$ cat config.mk
export PLATFORM = ihp-sg13g2
export DESIGN_NAME = rally_scorer
export DESIGN_NICKNAME = d
export VERILOG_FILES = /design/src/rtl/rally_scorer.sv
export SDC_FILE = /design/constraint.sdc
export NUM_CORES = 1
export LEC_CHECK = 0
export ABC_AREA = 1
export BUFFER_PORTS_ARGS = -buffer_cell sg13g2_buf_2
export CELL_PAD_IN_SITES_DETAIL_PLACEMENT = 1
export CELL_PAD_IN_SITES_GLOBAL_PLACEMENT = 1
export CORE_MARGIN = 22
export CORE_UTILIZATION = 45
export CTS_BUF_LIST = sg13g2_buf_2
export CTS_CLUSTER_SIZE = 7
export DETAILED_ROUTE_END_ITERATION = 8
export PLACE_DENSITY = 0.82
export SLEW_MARGIN = 10
export SYNTH_ARGS = -nofsm -noshare
export SYNTH_HDL_FRONTEND = slang
export SYNTH_SLANG_ARGS = --single-unit
$ cat constraint.sdc
create_clock -name clock -period 3.49 [get_ports clock]
set_input_delay 0.5235 -clock clock [delete_from_list [all_inputs] [get_ports clock]]
set_output_delay 0.5235 -clock clock [all_outputs]
set_load 0.03 [all_outputs]
$ cat src/rtl/rally_scorer.sv
// Rally scoring controller: serves, awards points on ball exit, tracks scores and declares a winner.
// Optional macro DEUCE_EN selects win-by-two scoring.
module rally_scorer #(
    parameter int unsigned WIN_SCORE  = 7,
    parameter logic [25:0] POINT_HOLD = 26'd50_000_000
) (
    input  logic        clock,
    input  logic        reset,
    input  logic        start,
    input  logic [15:0] light,
    input  logic [1:0]  direction,
    output logic [1:0]  serve,
    output logic [3:0]  score_left,
    output logic [3:0]  score_right,
    output logic        point,
    output logic [1:0]  winner
);

    typedef enum logic [2:0] {
        S_IDLE,
        S_SERVE,
        S_RALLY,
        S_POINT,
        S_OVER
    } state_t;

    localparam logic [1:0] NONE  = 2'b00;
    localparam logic [1:0] LEFT  = 2'b01;
    localparam logic [1:0] RIGHT = 2'b10;
    localparam logic [3:0] WIN   = 4'(WIN_SCORE);
`ifdef DEUCE_EN
    localparam logic [3:0] WIN_CAP = 4'(WIN_SCORE + 1);
    localparam logic [3:0] WIN_M1  = 4'(WIN_SCORE - 1);
`endif

    // Post-increment score pair {gainer, other} for one awarded point.
    function automatic logic [7:0] add_point(input logic [3:0] gain, input logic [3:0] other);
        logic [3:0] g;
        logic [3:0] o;
        g = gain;
        o = other;
`ifdef DEUCE_EN
        if (g < WIN_CAP) g = g + 4'd1;
        if (g == o && g >= WIN_M1) begin
            g = g - 4'd1;
            o = o - 4'd1;
        end
`else
        if (g < WIN) g = g + 4'd1;
`endif
        return {g, o};
    endfunction

    function automatic logic [1:0] win_code(input logic [3:0] l, input logic [3:0] r);
        logic [1:0] code;
        code = NONE;
`ifdef DEUCE_EN
        if (l >= WIN && {1'b0, l} >= {1'b0, r} + 5'd2) code = LEFT;
        else if (r >= WIN && {1'b0, r} >= {1'b0, l} + 5'd2) code = RIGHT;
`else
        if (l == WIN) code = LEFT;
        else if (r == WIN) code = RIGHT;
`endif
        return code;
    endfunction

    logic [15:0] light_q;
    logic [1:0]  dir_q;
    logic        start_q;
    logic        start_prev;
    logic        sampled;
    logic        armed;
    logic        start_evt_c;

    // Input capture; armed only after a genuine low start sample so a held button cannot fire.
    always_ff @(posedge clock or negedge reset) begin
        if (!reset) begin
            light_q    <= '0;
            dir_q      <= '0;
            start_q    <= 1'b0;
            start_prev <= 1'b0;
            sampled    <= 1'b0;
            armed      <= 1'b0;
        end else begin
            light_q    <= light;
            dir_q      <= direction;
            start_q    <= start;
            start_prev <= start_q;
            sampled    <= 1'b1;
            armed      <= armed | (sampled & ~start_q);
        end
    end

    assign start_evt_c = armed & start_q & ~start_prev;

    state_t      state, state_next;
    logic [1:0]  server, server_next;
    logic [1:0]  last_dir, last_dir_next;
    logic [25:0] hold_cnt, hold_next;
    logic [1:0]  serve_next;
    logic [3:0]  left_next, right_next;
    logic        point_next;
    logic [1:0]  winner_next;
    logic [7:0]  left_gain_c;
    logic [7:0]  right_gain_c;
    logic [1:0]  result_c;

    assign left_gain_c  = add_point(score_left, score_right);
    assign right_gain_c = add_point(score_right, score_left);
    assign result_c     = win_code(score_left, score_right);

    always_ff @(posedge clock or negedge reset) begin
        if (!reset) begin
            state       <= S_IDLE;
            server      <= LEFT;
            last_dir    <= NONE;
            hold_cnt    <= '0;
            serve       <= NONE;
            score_left  <= '0;
            score_right <= '0;
            point       <= 1'b0;
            winner      <= NONE;
        end else begin
            state       <= state_next;
            server      <= server_next;
            last_dir    <= last_dir_next;
            hold_cnt    <= hold_next;
            serve       <= serve_next;
            score_left  <= left_next;
            score_right <= right_next;
            point       <= point_next;
            winner      <= winner_next;
        end
    end

    always_comb begin
        state_next    = state;
        server_next   = server;
        last_dir_next = last_dir;
        hold_next     = hold_cnt;
        serve_next    = NONE;
        left_next     = score_left;
        right_next    = score_right;
        point_next    = 1'b0;
        winner_next   = winner;
        case (state)
            S_IDLE, S_OVER: begin
                if (start_evt_c) begin
                    state_next  = S_SERVE;
                    left_next   = '0;
                    right_next  = '0;
                    winner_next = NONE;
                    server_next = LEFT;
                    serve_next  = LEFT;
                end
            end
            S_SERVE: begin
                if (light_q != '0) begin
                    state_next    = S_RALLY;
                    last_dir_next = NONE;
                end else begin
                    serve_next = server;
                end
            end
            S_RALLY: begin
                if (dir_q != NONE) last_dir_next = dir_q;
                // Ball left the court: the player it was heading toward missed.
                if (light_q == '0) begin
                    if (last_dir == LEFT) begin
                        {right_next, left_next} = right_gain_c;
                        server_next = RIGHT;
                        point_next  = 1'b1;
                        hold_next   = '0;
                        state_next  = S_POINT;
                    end else if (last_dir == RIGHT) begin
                        {left_next, right_next} = left_gain_c;
                        server_next = LEFT;
                        point_next  = 1'b1;
                        hold_next   = '0;
                        state_next  = S_POINT;
                    end else begin
                        state_next = S_SERVE;
                        serve_next = server;
                    end
                end
            end
            S_POINT: begin
                if (hold_cnt + 26'd1 >= POINT_HOLD) begin
                    hold_next = '0;
                    if (result_c != NONE) begin
                        state_next  = S_OVER;
                        winner_next = result_c;
                    end else begin
                        state_next = S_SERVE;
                        serve_next = server;
                    end
                end else begin
                    hold_next = hold_cnt + 26'd1;
                end
            end
            default: state_next = S_IDLE;
        endcase
    end

endmodule

Yosys cells after proc, flatten, opt, wreduce, memory -nomap -nowiden
Cells that the tools add are included.
{ "totals": {"reg_bits": 68, "latchBits": 0, "ramBits": 0, "romBits": 0, "out_inout_bits": 13, "word_cells": 113, "memories": 0} }
{ "classes": {"n_addsub": 3, "mul": 0, "div_mod_pow": 0, "order_cmp": 3, "eq_ne": 20, "shifts": 0, "muxes": 49, "bitwise_logic": 6, "reduce_logical": 17} }
{ "op_table": {"columns": ["cell", "count"], "rows": [
  ["26-bit two-way mux", 4],
  ["26-bit one-hot mux with 2 select lines", 1],
  ["2-bit two-way mux", 19],
  ["4-bit two-way mux", 8],
  ["26-bit by 1-bit adder with 26-bit output (second input constant)", 1],
  ["26-bit >= comparator (second input constant)", 1],
  ["2-bit inequality test (second input constant)", 11],
  ["16-bit logical NOT", 1],
  ["4-bit one-hot mux with 2 select lines", 2],
  ["16-bit nonzero test", 1],
  ["3-bit two-way mux", 5],
  ["2-bit one-hot mux with 2 select lines", 3],
  ["3-bit one-hot mux with 4 select lines", 1],
  ["4-bit AND reduction", 3],
  ["2-bit nonzero test", 6],
  ["4-bit by 1-bit adder with 4-bit output (second input constant)", 2],
  ["4-bit by 3-bit == test with 1-bit output (second input constant)", 2],
  ["4-bit by 3-bit < comparator with 1-bit output (second input constant)", 2],
  ["2-bit one-hot mux with 4 select lines", 1],
  ["3-bit by 2-bit == test with 1-bit output (second input constant)", 2],
  ["3-bit AND reduction", 2],
  ["6-bit AND reduction", 1],
  ["1-bit two-way mux", 5],
  ["5-bit AND reduction", 1],
  ["other kinds (10)", 13]
]} }

Logic depth before layout (Yosys ltp)
Gate-level depths: netlist of the first run.
{ "logic_depth": {"ltp_word": 7, "ltp_mapped": 24, "mapped_depth_nobuf": 23} }

Worst setup path before layout of the first run
No wires, ideal clock.
{ "synth_path": {"path_type": "reg2reg", "startpoint": "register hold_cnt[1]", "endpoint": "register hold_cnt[10]", "t_arrival_ns": 2.016, "required_ns": 3.363, "slack_ns": 1.347, "path_stages_with_launch": 18, "n_path_buf": 2, "synth_period_minus_slack_ns": 2.143, "cell_sequence": "dfrbpq_1 nand2_2 nor2_2 nand3_1 nor3_2 nand4_1 nor3_2 nand3_1 nor2_2 nand3_1 nor2b_2 nand3_1 xnor2_1 nand2_2 nand2_2 buf_8 buf_16 o21ai_1"} }
{ "synth_between": {"elab_chain_len": 4} }
{ "synth_rtl": {"columns": ["element", "line", "rtl"], "rows": [
  ["from (decl)", "99", "logic [25:0] hold_cnt, hold_next;"],
  ["from (signal assigned)", "127", "hold_cnt <= hold_next;"],
  ["26-bit by 1-bit adder with 26-bit output *", "188, 198", null],
  ["26-bit >= comparator", "188", "if (hold_cnt + 26'd1 >= POINT_HOLD) begin"],
  ["26-bit two-way mux *", "188", null],
  ["26-bit one-hot mux with 2 select lines *", "146", "case (state)"]
]} }
Mark *: on every way between the ends. The rest lies on a longest branch, timed or not.
A chain may end at the register's enable or synchronous reset.

Worst setup path in the final report of the first run
{ "layout_path": {"startpoint": "register hold_cnt[3]", "endpoint": "register hold_cnt[10]"} }
The elaborated chain is that of the path after synthesis.

==> impl_metrics.prom, run 1 <==
# TYPE chip_impl_metric gauge
chip_impl_metric{name="net-switching-power",unit="W"} 0.000445
chip_impl_metric{name="grt_util_metal2",unit="%"} 14.2
chip_impl_metric{name="internal_power",unit="W"} 0.00136
chip_impl_metric{name="final-hold-violation-count",unit=""} 0
chip_impl_info{name="failed_checks",value="max-fanout violations"} 1
chip_impl_info{name="worst_hold_startpoint",value="start_q"} 1
chip_impl_metric{name="routedLengthmetal2",unit="mm"} 5.16
chip_impl_metric{name="total_gr_overflow",unit=""} 0
chip_impl_metric{name="period_minus_slack",unit="ps"} 2810
chip_impl_metric{name="layout.area.seq",unit="um2"} 3330
chip_impl_metric{name="skew",unit="ps"} 13.2
chip_impl_metric{name="io_pins",unit=""} 34
chip_impl_info{name="worst_r2r_startpoint",value="hold_cnt[3]"} 1
chip_impl_metric{name="wire_length_of_the_first_global_routing_pass",unit="mm"} 15.3
chip_impl_metric{name="ir_worst_vdd",unit="uV"} 2970
chip_impl_metric{name="clkSlewWorstSetupHoldPaths",unit="ps"} 70
chip_impl_metric{name="pin_count_of_the_biggest_net_entering_global_routing",unit=""} 17
chip_impl_metric{name="timing.final.setup_violations",unit=""} 0
chip_impl_info{name="layout_common_cells",value="68 x sg13g2_dfrbpq_1, 61 x sg13g2_nand2_1, 50 x sg13g2_buf_2"} 1
chip_impl_metric{name="initialDrtViolationCount",unit=""} 82
chip_impl_metric{name="multi_input_area",unit="um2"} 2010
chip_impl_info{name="crit_path_start_kind",value="flip-flop"} 1
chip_impl_metric{name="antenna_cells",unit=""} 0
chip_impl_metric{name="worstPathRequired",unit="ps"} 3680
chip_impl_metric{name="num-fill-cells",unit=""} 846
chip_impl_info{name="clock_tree_from_tritoncts",value="built"} 1
chip_impl_metric{name="coreArea",unit="um2"} 12200
chip_impl_info{name="dominant_combinational_cell_family_by_area_after_synthesis",value="simple AND/OR/NAND/NOR gates"} 1
chip_impl_metric{name="antenna_found_initial",unit=""} 0
chip_impl_metric{name="avgViaCountPerCell",unit=""} 5.63
chip_impl_metric{name="setup_slack",unit="ps"} 685
chip_impl_metric{name="sw_frac_of_total",unit="%"} 24.7
chip_impl_metric{name="floorplan.die.width",unit="um"} 156
chip_impl_metric{name="critical_path_peak_fanout",unit=""} 8
chip_impl_metric{name="netlist_instances",unit=""} 332
chip_impl_metric{name="rrSetupSlack",unit="ps"} 680
chip_impl_metric{name="synth_compound_area_share",unit="%"} 7.42
chip_impl_metric{name="std_cell_rows",unit=""} 29
chip_impl_metric{name="post_synth_xor_area_fraction",unit="%"} 4.13
chip_impl_metric{name="holdBufCountCts",unit=""} 0
chip_impl_metric{name="port_buffers",unit=""} 33
chip_impl_metric{name="grt_pass1_vias",unit=""} 2629
chip_impl_metric{name="power.leakage",unit="nW"} 358
chip_impl_metric{name="post_synth_mux_area_share",unit="%"} 0
chip_impl_metric{name="worstSkewPairLatency",unit="ps"} 320
chip_impl_metric{name="routabilityCongestion",unit=""} 0.523
chip_impl_metric{name="fanout_violations",unit=""} 1
chip_impl_metric{name="drv_slew",unit=""} 0
chip_impl_metric{name="max_freq",unit="MHz"} 357
chip_impl_metric{name="cts.repair_timing.setup_buffer_count",unit=""} 0
chip_impl_metric{name="post-route-period-util",unit="%"} 80.4
chip_impl_metric{name="r2r_cells",unit=""} 17
chip_impl_info{name="grt.busiest_layer",value="Metal2"} 1
chip_impl_info{name="run_status",value="finished with violations"} 1
chip_impl_metric{name="dpl_hpwl",unit="mm"} 7.09
chip_impl_metric{name="area.growth.synth_to_final",unit="%"} 10.1
chip_impl_metric{name="post_synth_num_cell_types",unit=""} 27
chip_impl_metric{name="cts_sinks",unit=""} 68
chip_impl_metric{name="combinationalPowerShare",unit="%"} 18.5
chip_impl_metric{name="floorplan.initialDensity",unit="%"} 46.1
chip_impl_metric{name="htree_levels",unit=""} 4
chip_impl_metric{name="seqPwrFrac",unit="%"} 65.7
chip_impl_metric{name="grt.total_usage",unit="%"} 5.61
chip_impl_metric{name="critPathArrivalTime",unit="ps"} 3000
chip_impl_info{name="worstSetupStartpoint",value="hold_cnt[3]"} 1
chip_impl_metric{name="ctsLongestPathBuffers",unit=""} 2
chip_impl_metric{name="share_of_layout_cells_above_drive_strength_1",unit="%"} 15.2
chip_impl_metric{name="finish.utilization",unit="%"} 50.7
chip_impl_metric{name="final_wirelength",unit="mm"} 9.26
chip_impl_metric{name="synthSimpleGateAreaFrac",unit="%"} 24.2
chip_impl_metric{name="via_count",unit=""} 2296
chip_impl_metric{name="final_cell_count_no_fill",unit=""} 408
chip_impl_metric{name="dp_worst_setup_slack",unit="ps"} 730
chip_impl_metric{name="floorplan.tapcells",unit=""} 0
chip_impl_metric{name="hold_depth",unit=""} 0
chip_impl_info{name="critical_path.reg2reg.endpoint",value="hold_cnt[10]"} 1
chip_impl_metric{name="number_of_nets_with_antenna_violations_after_detailed_routing",unit=""} 0
chip_impl_metric{name="final.setup.tns",unit="ps"} 0
chip_impl_metric{name="metal3_length",unit="mm"} 4.09
chip_impl_metric{name="wl_per_cell",unit="um"} 22.7
chip_impl_metric{name="dp_cells",unit=""} 379
chip_impl_info{name="layout_commonest_cell",value="sg13g2_dfrbpq_1"} 1
chip_impl_info{name="holdPathEnd",value="start_prev"} 1
chip_impl_info{name="min-delay-path-class",value="flip-flop to flip-flop"} 1
chip_impl_metric{name="power.density_cell_area",unit="nW/um2"} 291
chip_impl_metric{name="first_pass_iters",unit=""} 4
chip_impl_metric{name="maxSlewHeadroom",unit="%"} 86.6
chip_impl_metric{name="synthesis.area",unit="um2"} 5630
chip_impl_metric{name="timing.max_cap.violations",unit=""} 0
chip_impl_metric{name="seq_area_frac_synth",unit="%"} 59.2
chip_impl_metric{name="fin_nets",unit=""} 419
chip_impl_metric{name="yosys_register_bits",unit=""} 68
chip_impl_metric{name="synth.avg_cell_area",unit="um2"} 16.9
chip_impl_metric{name="metal4_length",unit="um"} 10
chip_impl_metric{name="synth_fp_nets",unit=""} 353
chip_impl_info{name="rsz0062_at_grt",value="false"} 1
chip_impl_metric{name="drcViolationCount",unit=""} 0
chip_impl_metric{name="ys.warnings.count",unit=""} 1
chip_impl_metric{name="die_area",unit="um2"} 24300
chip_impl_info{name="critical_path_class",value="flip-flop to flip-flop"} 1
chip_impl_metric{name="tritoncts.num_buffers",unit=""} 17
chip_impl_metric{name="metal4_layer_usage_reported_by_global_route",unit="%"} 0
chip_impl_metric{name="fp.dieH",unit="um"} 156
chip_impl_metric{name="worst_margin_slew",unit="ps"} 336
chip_impl_info{name="endpoint_kind",value="flip-flop"} 1
chip_impl_metric{name="share_clk_of_total_power",unit="%"} 15.8
chip_impl_metric{name="cts_resized",unit=""} 0
chip_impl_info{name="cts_root_buffer",value="sg13g2_buf_2"} 1
chip_impl_metric{name="globalRoutemetal3Util",unit="%"} 8.91
-- power by group through the flow --
stage          sequential (W)  combinational (W)  clock (W)
6_report              0.00118           0.000333   0.000285
4_1_cts               0.00118           0.000336   0.000295
3_3_place_gp          0.00120           0.000321          0
3_5_place_dp          0.00120           0.000334          0
5_1_grt               0.00119           0.000373   0.000330
2_1_floorplan         0.00122           0.000218          0
-- synthesized netlist by cell type, drive strengths merged --
cell type	instances	area share [%]
nor4	1	0.19
dfrbpq	68	59
xnor2	13	3.4
nand2	65	8.6
nand2b	10	1.6
nand3b	2	0.45
nor2	41	5.5
inv	37	3.6
o21ai	21	3.4
nor2b	8	1.4
nand4	3	0.58
xor2	3	0.77
buf	3	1.4
or4	4	1.0
a21oi	23	3.8
and2	2	0.32
nand3	17	2.7
a21o	1	0.23
nor3	9	1.7
tiehi	1	0.13
-- kinds of logic (layout without fill, tap and decap cells) --
family	Yosys count	in the layout
other	1	1
buffers and inverters	40	116
AND/OR/NAND/NOR	162	162
XOR/XNOR	16	16
flip-flops	68	68
AO/OA/AOI/OAI	45	45
-- worst max path at each step --
stage,to,depth (start not counted)
after detailed placement,hold_cnt[8],17
after global placement,hold_cnt[0],17
final,hold_cnt[10],17
after floorplan,hold_cnt[10],17
after global routing,hold_cnt[10],17
after CTS,hold_cnt[10],17
-- critical path: stages, from the launching register on --
cell             delay (ps)
sg13g2_dfrbpq_1         220
sg13g2_nand2_1           80
sg13g2_nor2_2            80
sg13g2_nand3_1          160
sg13g2_nor3_2           170
sg13g2_nand4_1          260
sg13g2_nor3_2           210
sg13g2_nand3_1          180
sg13g2_nor2_2           120
sg13g2_nand3_1          130
sg13g2_nor2b_2           80
sg13g2_nand3_1          130
sg13g2_xnor2_1          220
sg13g2_nand2_2           90
sg13g2_nand2_2           80
sg13g2_buf_1            160
sg13g2_buf_1            210
sg13g2_o21ai_1          100
-- registers in the layout, summed over array words and instances, names as in the netlist --
register     cells
dir_q            2
server           2
point            1
state            3
score_right      4
start_q          1
serve            2
armed            1
light_q         16
winner           2
last_dir         2
score_left       4
hold_cnt        26
sampled          1
start_prev       1
-- metal layers --
metal | vias up | share of wire (%)
Metal1 | 1259 | -
Metal5 | - | 0
Metal4 | 0 | 0.11
Metal3 | 6 | 44
Metal2 | 1031 | 56
-- layout make-up --
class	instances	area share [%]
clock buffer	17	2.49
clock inverter	12	1.05
tie	1	0.117
inverter	37	3.25
timing repair buffer	50	6.83
multi-input combinational	223	32.5
sequential	68	53.8
-- metrics by stage --
step	power [W]	instance area, um2	hold slack (ps)
after global routing	0.00189	6190	218
after CTS	0.00181	6190	231
after floorplan	0.00144	5630	203
after global placement	0.00152	5970	222
final	0.00180	6190	224
after detailed placement	0.00154	5970	219
Power figures use the tool's default switching activity.
==> run 2: changes to the inputs <==
--- a/config.mk
+++ b/config.mk
@@ -5,7 +5,7 @@
 export SDC_FILE = /design/constraint.sdc
 export NUM_CORES = 1
 export LEC_CHECK = 0
-export ABC_AREA = 1
+export ABC_AREA = 0
 export BUFFER_PORTS_ARGS = -buffer_cell sg13g2_buf_2
 export CELL_PAD_IN_SITES_DETAIL_PLACEMENT = 1
 export CELL_PAD_IN_SITES_GLOBAL_PLACEMENT = 1
@@ -14,7 +14,7 @@
 export CTS_BUF_LIST = sg13g2_buf_2
 export CTS_CLUSTER_SIZE = 7
 export DETAILED_ROUTE_END_ITERATION = 8
-export PLACE_DENSITY = 0.82
+export PLACE_DENSITY = 0.81
 export SLEW_MARGIN = 10
 export SYNTH_ARGS = -nofsm -noshare
 export SYNTH_HDL_FRONTEND = slang
==> constraint.sdc (replaced) <==
create_clock -name clock -period 2.9 [get_ports clock]
set_input_delay 0.435 -clock clock [delete_from_list [all_inputs] [get_ports clock]]
set_output_delay 0.435 -clock clock [all_outputs]
set_load 0.03 [all_outputs]
==> impl_metrics.prom, run 2 <==
# TYPE chip_impl_metric gauge
chip_impl_metric{name="multi_input_area",unit="um2"} 2310
chip_impl_metric{name="share_clk_of_total_power",unit="%"} 16.8
chip_impl_info{name="run_status",value="finished with violations"} 1
chip_impl_info{name="crit_path_start_kind",value="flip-flop"} 1
chip_impl_metric{name="drcViolationCount",unit=""} 0
chip_impl_info{name="cts_root_buffer",value="sg13g2_buf_2"} 1
chip_impl_metric{name="finish.utilization",unit="%"} 50.1
chip_impl_metric{name="netlist_instances",unit=""} 354
chip_impl_metric{name="io_pins",unit=""} 34
chip_impl_metric{name="coreArea",unit="um2"} 13000
chip_impl_metric{name="skew",unit="ps"} 20.9
chip_impl_metric{name="maxSlewHeadroom",unit="%"} 76.4
chip_impl_metric{name="critical_path_peak_fanout",unit=""} 8
chip_impl_metric{name="floorplan.initialDensity",unit="%"} 45.9
chip_impl_info{name="worstSetupStartpoint",value="hold_cnt[0]"} 1
chip_impl_metric{name="final_wirelength",unit="mm"} 10.8
chip_impl_metric{name="fanout_violations",unit=""} 1
chip_impl_metric{name="first_pass_iters",unit=""} 4
chip_impl_info{name="failed_checks",value="max-fanout violations"} 1
chip_impl_metric{name="synth_fp_nets",unit=""} 375
chip_impl_metric{name="grt_pass1_vias",unit=""} 2885
chip_impl_metric{name="cts_sinks",unit=""} 68
chip_impl_metric{name="max_freq",unit="MHz"} 491
chip_impl_metric{name="sw_frac_of_total",unit="%"} 22.9
chip_impl_metric{name="timing.final.setup_violations",unit=""} 0
chip_impl_metric{name="number_of_nets_with_antenna_violations_after_detailed_routing",unit=""} 0
chip_impl_metric{name="post_dp_area",unit="um2"} 6300
chip_impl_metric{name="final.setup.tns",unit="ps"} 0
chip_impl_metric{name="synth.avg_cell_area",unit="um2"} 16.9
chip_impl_metric{name="holdBufCountCts",unit=""} 0
chip_impl_metric{name="wire_length_of_the_first_global_routing_pass",unit="mm"} 17.6
chip_impl_metric{name="post-route-period-util",unit="%"} 70.3
chip_impl_info{name="clock_tree_from_tritoncts",value="built"} 1
chip_impl_metric{name="yosys.area.top_type_share",unit="%"} 55.8
chip_impl_metric{name="htree_levels",unit=""} 4
chip_impl_metric{name="antenna_cells",unit=""} 0
chip_impl_metric{name="layout.area.seq",unit="um2"} 3330
chip_impl_metric{name="power.leakage",unit="nW"} 389
chip_impl_metric{name="power.density_cell_area",unit="nW/um2"} 312
chip_impl_info{name="min-delay-path-class",value="input pin to flip-flop"} 1
chip_impl_metric{name="seqPwrFrac",unit="%"} 68.4
chip_impl_metric{name="port_buffers",unit=""} 33
chip_impl_info{name="synth_top_cell_by_area",value="sg13g2_dfrbpq_1"} 1
chip_impl_metric{name="fp.dieH",unit="um"} 159
chip_impl_metric{name="period_minus_slack",unit="ps"} 2040
chip_impl_metric{name="internal_power",unit="W"} 0.00157
chip_impl_info{name="layout_common_cells",value="68 x sg13g2_dfrbpq_1, 51 x sg13g2_buf_2, 43 x sg13g2_inv_1"} 1
chip_impl_info{name="ys_dominant_reg_cell",value="sg13g2_dfrbpq_1"} 1
chip_impl_metric{name="worstPathRequired",unit="ps"} 3090
chip_impl_metric{name="area.growth.synth_to_final",unit="%"} 9.05
chip_impl_metric{name="cts_resized",unit=""} 0
chip_impl_metric{name="dpl_hpwl",unit="mm"} 8.12
chip_impl_metric{name="grt.total_usage",unit="%"} 5.93
chip_impl_metric{name="ys.warnings.count",unit=""} 1
chip_impl_info{name="worst_r2r_startpoint",value="hold_cnt[0]"} 1
chip_impl_metric{name="num-fill-cells",unit=""} 907
chip_impl_metric{name="synthesis.area",unit="um2"} 5970
chip_impl_info{name="worst_hold_startpoint",value="light[13]"} 1
chip_impl_info{name="worstSetupEndpoint",value="hold_cnt[14]"} 1
chip_impl_metric{name="die_area",unit="um2"} 25400
chip_impl_info{name="reg.largest.list",value="hold_cnt: 26 flops, light_q: 16 flops"} 1
chip_impl_metric{name="ctsLongestPathBuffers",unit=""} 2
chip_impl_metric{name="largest_register_ff_count",unit=""} 26
chip_impl_metric{name="routabilityCongestion",unit=""} 0.527
chip_impl_metric{name="total_gr_overflow",unit=""} 0
chip_impl_metric{name="floorplan.die.width",unit="um"} 159
chip_impl_metric{name="ir_worst_vdd",unit="uV"} 3060
chip_impl_metric{name="rrSetupSlack",unit="ps"} 860
chip_impl_metric{name="antenna_found_initial",unit=""} 0
chip_impl_info{name="post_synth_most_frequent_cells",value="68 x sg13g2_dfrbpq_1, 40 x sg13g2_nand2_1, 35 x sg13g2_o21ai_1"} 1
chip_impl_metric{name="std_cell_rows",unit=""} 30
chip_impl_metric{name="clkSlewWorstSetupHoldPaths",unit="ps"} 60
chip_impl_metric{name="post_synth_num_cell_types",unit=""} 33
chip_impl_metric{name="tritoncts.num_buffers",unit=""} 17
chip_impl_metric{name="cts.repair_timing.setup_buffer_count",unit=""} 0
chip_impl_metric{name="yosys_register_bits",unit=""} 68
chip_impl_metric{name="seq_area_frac_synth",unit="%"} 55.8
chip_impl_metric{name="critPathArrivalTime",unit="ps"} 2230
chip_impl_metric{name="layout.cell_area.non_filler",unit="um2"} 6520
chip_impl_metric{name="timing.max_cap.violations",unit=""} 0
chip_impl_metric{name="pin_count_of_the_biggest_net_entering_global_routing",unit=""} 17
chip_impl_info{name="synth_area_leaders",value="sg13g2_dfrbpq_1 56%, sg13g2_o21ai_1 5.3%, sg13g2_nand2_1 4.9%"} 1
chip_impl_info{name="synth_most_common_cell",value="sg13g2_dfrbpq_1"} 1
chip_impl_metric{name="fin_nets",unit=""} 441
chip_impl_metric{name="final-hold-violation-count",unit=""} 0
chip_impl_metric{name="net-switching-power",unit="W"} 0.000466
chip_impl_metric{name="worst_margin_slew",unit="ps"} 592
chip_impl_metric{name="drv_slew",unit=""} 0
chip_impl_metric{name="via_count",unit=""} 2709
chip_impl_info{name="largest_register",value="hold_cnt"} 1
chip_impl_info{name="critical_path_class",value="flip-flop to flip-flop"} 1
chip_impl_info{name="rsz0062_at_grt",value="false"} 1
chip_impl_metric{name="avgViaCountPerCell",unit=""} 6.30
chip_impl_metric{name="floorplan.tapcells",unit=""} 0
chip_impl_info{name="critical_path.reg2reg.endpoint",value="hold_cnt[14]"} 1
chip_impl_metric{name="r2r_cells",unit=""} 8
chip_impl_metric{name="hold_depth",unit=""} 1
chip_impl_info{name="layout_commonest_cell",value="sg13g2_dfrbpq_1"} 1
chip_impl_metric{name="worstSkewPairLatency",unit="ps"} 340
chip_impl_info{name="endpoint_kind",value="flip-flop"} 1
chip_impl_metric{name="wl_per_cell",unit="um"} 25.1
chip_impl_metric{name="share_of_layout_cells_above_drive_strength_1",unit="%"} 12.6
chip_impl_metric{name="initialDrtViolationCount",unit=""} 143
chip_impl_metric{name="combinationalPowerShare",unit="%"} 14.8
==> run 2: per-layer routing <==
| metal | routed length, um | vias up | track usage (%) |
|---|---|---|---|
| Metal1 | - | 1430 | - |
| Metal2 | 6290 | 1255 | 16.0 |
| Metal3 | 4350 | 24 | 8.62 |
| Metal4 | 139 | 0 | 0 |
| Metal5 | 0 | - | 0 |
==> run 2: critical path: stages, from the launching register on <==
cell             delay (ps)
sg13g2_dfrbpq_1         260
sg13g2_nand4_1          360
sg13g2_nor3_2           150
sg13g2_nand4_1          180
sg13g2_a221oi_1         310
sg13g2_buf_1            220
sg13g2_buf_1            180
sg13g2_nand4_1          170
sg13g2_o21ai_1           90
==> run 2: cell type report <==
| cell class | count | share of cell area [%] |
|---|---|---|
| multi-input cells | 243 | 35.4 |
| clock buffers | 17 | 2.37 |
| repair buffers | 58 | 7.41 |
| flip-flops and latches | 68 | 51.1 |
| tie cells | 1 | 0.111 |
| inverters | 31 | 2.59 |
| clock inverters | 12 | 1.00 |
==> run 2: cell families (layout without fill, tap and decap cells) <==
| kind of cell | count (synthesis) | count (layout) | share of synthesized area (%) |
|---|---|---|---|
| AOI/OAI and AO/OA | 75 | 75 | 12.3 |
| muxes | 1 | 1 | 0.304 |
| xor gates and xnor gates | 6 | 6 | 1.46 |
| and+or+nand+nor | 161 | 161 | 24.5 |
| other | 1 | 1 | 0.121 |
| buffers and inverters | 42 | 118 | 5.53 |
| DFF | 68 | 68 | 55.8 |
==> run 2: power groups by stage <==
stage          Sequential (W)  Clock (W)  Combinational (W)
3_3_place_gp          0.00141          0           0.000288
5_1_grt               0.00140   0.000394           0.000336
3_5_place_dp          0.00141          0           0.000300
6_report              0.00139   0.000342           0.000301
4_1_cts               0.00139   0.000354           0.000303
2_1_floorplan         0.00141          0           0.000234
==> run 2: worst min-delay path by stage <==
stage	to	slack, ps
floorplan	start_prev	200
global placement	start_prev	210
detailed placement	start_prev	220
CTS	light_q[13]	170
global route	light_q[13]	130
finish	light_q[13]	190
==> run 2: metrics by stage <==
step	setup WS, ps	hold WS, ps	cells	power, W
2_1_floorplan	1450	203	354	0.00164
4_1_cts	902	175	430	0.00205
6_report	861	191	430	0.00204
5_1_grt	736	132	430	0.00213
3_5_place_dp	913	215	401	0.00171
3_3_place_gp	1070	209	401	0.00170
==> run 3: changes to the inputs <==
--- a/config.mk
+++ b/config.mk
@@ -10,11 +10,11 @@
 export CELL_PAD_IN_SITES_DETAIL_PLACEMENT = 1
 export CELL_PAD_IN_SITES_GLOBAL_PLACEMENT = 1
 export CORE_MARGIN = 22
-export CORE_UTILIZATION = 45
+export CORE_UTILIZATION = 44
 export CTS_BUF_LIST = sg13g2_buf_2
 export CTS_CLUSTER_SIZE = 7
 export DETAILED_ROUTE_END_ITERATION = 8
-export PLACE_DENSITY = 0.81
+export PLACE_DENSITY = 0.83
 export SLEW_MARGIN = 10
 export SYNTH_ARGS = -nofsm -noshare
 export SYNTH_HDL_FRONTEND = slang
==> constraint.sdc (replaced) <==
create_clock -name clock -period 1.8 [get_ports clock]
set_input_delay 0.27 -clock clock [delete_from_list [all_inputs] [get_ports clock]]
set_output_delay 0.27 -clock clock [all_outputs]
set_load 0.03 [all_outputs]
==> impl_metrics.prom, run 3 (same netlist as run 2, synthesis figures left out) <==
# TYPE chip_impl_metric gauge
chip_impl_metric{name="ctsLongestPathBuffers",unit=""} 2
chip_impl_metric{name="clkSlewWorstSetupHoldPaths",unit="ps"} 70
chip_impl_info{name="clock_tree_from_tritoncts",value="built"} 1
chip_impl_info{name="cts_root_buffer",value="sg13g2_buf_2"} 1
chip_impl_metric{name="area.growth.synth_to_final",unit="%"} 16.2
chip_impl_metric{name="max_freq",unit="MHz"} 608
chip_impl_metric{name="final_wirelength",unit="mm"} 12.0
chip_impl_metric{name="critPathArrivalTime",unit="ps"} 1830
chip_impl_metric{name="io_pins",unit=""} 34
chip_impl_info{name="layout_commonest_cell",value="sg13g2_dfrbpq_1"} 1
chip_impl_info{name="failed_checks",value="max-fanout violations"} 1
chip_impl_metric{name="drcViolationCount",unit=""} 0
chip_impl_metric{name="cp_num_buf_inv",unit=""} 2
chip_impl_metric{name="worstPathRequired",unit="ps"} 1990
chip_impl_metric{name="share_of_layout_cells_above_drive_strength_1",unit="%"} 12.6
chip_impl_metric{name="timing.max_cap.violations",unit=""} 0
chip_impl_metric{name="floorplan.die.width",unit="um"} 161
chip_impl_metric{name="power.leakage",unit="nW"} 380
chip_impl_info{name="critical_path_class",value="flip-flop to flip-flop"} 1
chip_impl_metric{name="std_cell_rows",unit=""} 30
chip_impl_metric{name="htree_levels",unit=""} 4
chip_impl_metric{name="routabilityCongestion",unit=""} 0.515
chip_impl_metric{name="maxSlewHeadroom",unit="%"} 82.6
chip_impl_metric{name="grt_pass1_vias",unit=""} 2956
chip_impl_info{name="family_with_the_most_delay_on_the_worst_path",value="simple AND/OR/NAND/NOR gates"} 1
chip_impl_metric{name="antenna_cells",unit=""} 0
chip_impl_info{name="critical_path.reg2reg.endpoint",value="hold_cnt[5]"} 1
chip_impl_metric{name="dpl_hpwl",unit="mm"} 8.51
chip_impl_metric{name="tritoncts.num_buffers",unit=""} 17
chip_impl_info{name="run_status",value="finished with violations"} 1
chip_impl_metric{name="antenna_found_initial",unit=""} 0
chip_impl_metric{name="wire_length_of_the_first_global_routing_pass",unit="mm"} 18.1
chip_impl_metric{name="worstSkewPairLatency",unit="ps"} 320
chip_impl_metric{name="post-route-period-util",unit="%"} 91.4
chip_impl_metric{name="first_pass_iters",unit=""} 4
chip_impl_info{name="endpoint_kind",value="flip-flop"} 1
chip_impl_metric{name="critical_path.max_stage_delay",unit="ps"} 250
chip_impl_metric{name="cts.repair_timing.setup_buffer_count",unit=""} 0
chip_impl_metric{name="initialDrtViolationCount",unit=""} 99
chip_impl_metric{name="timing.final.setup_violations",unit=""} 0
chip_impl_metric{name="fp.dieH",unit="um"} 161
chip_impl_metric{name="final-hold-violation-count",unit=""} 0
chip_impl_metric{name="floorplan.initialDensity",unit="%"} 45.4
chip_impl_info{name="min-delay-path-class",value="input pin to asynchronous set/reset pin"} 1
chip_impl_info{name="worstSetupEndpoint",value="hold_cnt[5]"} 1
chip_impl_info{name="crit_path_start_kind",value="flip-flop"} 1
chip_impl_metric{name="critical_path_cell_count",unit=""} 8
chip_impl_metric{name="wl_per_cell",unit="um"} 26.1
chip_impl_metric{name="cts_sinks",unit=""} 68
chip_impl_metric{name="port_buffers",unit=""} 33
chip_impl_metric{name="skew",unit="ps"} 15.4
chip_impl_metric{name="via_count",unit=""} 2899
chip_impl_metric{name="final.setup.tns",unit="ps"} 0
chip_impl_metric{name="critical_path_peak_fanout",unit=""} 7
chip_impl_metric{name="ir_worst_vdd",unit="uV"} 4700
chip_impl_metric{name="pin_count_of_the_biggest_net_entering_global_routing",unit=""} 17
chip_impl_metric{name="rrSetupSlack",unit="ps"} 150
chip_impl_info{name="worst_r2r_startpoint",value="hold_cnt[19]"} 1
chip_impl_metric{name="fin_nets",unit=""} 470
chip_impl_info{name="worstSetupStartpoint",value="hold_cnt[19]"} 1
chip_impl_metric{name="coreArea",unit="um2"} 13200
chip_impl_info{name="worstPathCellList",value="nand3_1, nor3_1, nand4_1, a221oi_1, buf_1, buf_1, nand4_1, o21ai_1"} 1
chip_impl_info{name="reg.largest.list",value="hold_cnt: 26 flops, light_q: 16 flops"} 1
chip_impl_metric{name="overall_power",unit="W"} 0.00337
chip_impl_info{name="rsz0062_at_grt",value="false"} 1
chip_impl_metric{name="fanout_violations",unit=""} 1
chip_impl_info{name="crit_slowest_cell",value="sg13g2_dfrbpq_1"} 1
chip_impl_info{name="largest_register",value="hold_cnt"} 1
chip_impl_metric{name="period_minus_slack",unit="ps"} 1650
chip_impl_metric{name="floorplan.tapcells",unit=""} 0
chip_impl_metric{name="number_of_nets_with_antenna_violations_after_detailed_routing",unit=""} 0
chip_impl_metric{name="largest_register_ff_count",unit=""} 26
chip_impl_metric{name="total_gr_overflow",unit=""} 0
chip_impl_info{name="layout_common_cells",value="68 x sg13g2_dfrbpq_1, 51 x sg13g2_buf_2, 43 x sg13g2_inv_1"} 1
chip_impl_metric{name="drv_slew",unit=""} 0
chip_impl_metric{name="power.density_cell_area",unit="nW/um2"} 486
chip_impl_metric{name="avgViaCountPerCell",unit=""} 6.32
chip_impl_metric{name="r2r_cells",unit=""} 8
chip_impl_metric{name="die_area",unit="um2"} 25800
chip_impl_metric{name="worst_margin_slew",unit="ps"} 436
chip_impl_metric{name="grt.total_usage",unit="%"} 6.04
-- run 3: area by class of cell --
| class | instances | area, um2 |
|---|---|---|
| clock buffer | 17 | 154 |
| clock inverter | 12 | 65.3 |
| fill | 884 | 6230 |
| inverter | 31 | 169 |
| multi-input combinational | 243 | 2310 |
| sequential | 68 | 3330 |
| tie | 1 | 7.26 |
| timing repair buffer | 87 | 905 |
-- run 3: power breakdown --
part | total [W] | switching, W | internal, W
sequential | 0.00225 | 0.0000861 | 0.00216
clock | 0.000561 | 0.000357 | 0.000204
combinational | 0.000567 | 0.000348 | 0.000218
total | 0.00337 | 0.000792 | 0.00258
-- run 3: layer usage --
layer   wire length, um  vias to the layer above  GRT usage [%]
Metal1                -                     1496              -
Metal2             6770                     1343           15.5
Metal3             4850                       58           9.41
Metal4              361                        2              0
Metal5               16                        -              0
-- run 3: worst min-delay path by stage --
stage	end	slack, ps
5_1_grt	armed	180
3_5_place_dp	start_prev	210
3_3_place_gp	start_prev	210
6_report	hold_cnt[18]	210
4_1_cts	light_q[13]	10
2_1_floorplan	start_prev	200
-- run 3: what timing repair did --
item                                    4_1_cts  5_1_grt
hold buffers                                  0       19
endpoints found under the setup margin        0        1
gates resized for setup                       0        1
hold endpoints to repair                      0       19
-- run 3: stage by stage --
stage                     instance area [um2]  hold slack, ps  utilization, %  cells  setup slack (ps)
after global routing                     6940             179            52.7    459              23.4
final                                    6940             211            52.7    459               154
after floorplan                          5970             203               -    354               355
after CTS                                6630            12.3            50.3    440               145
after detailed placement                 6410             214            48.7    411               179
after global placement                   6410             214            48.7    411               265
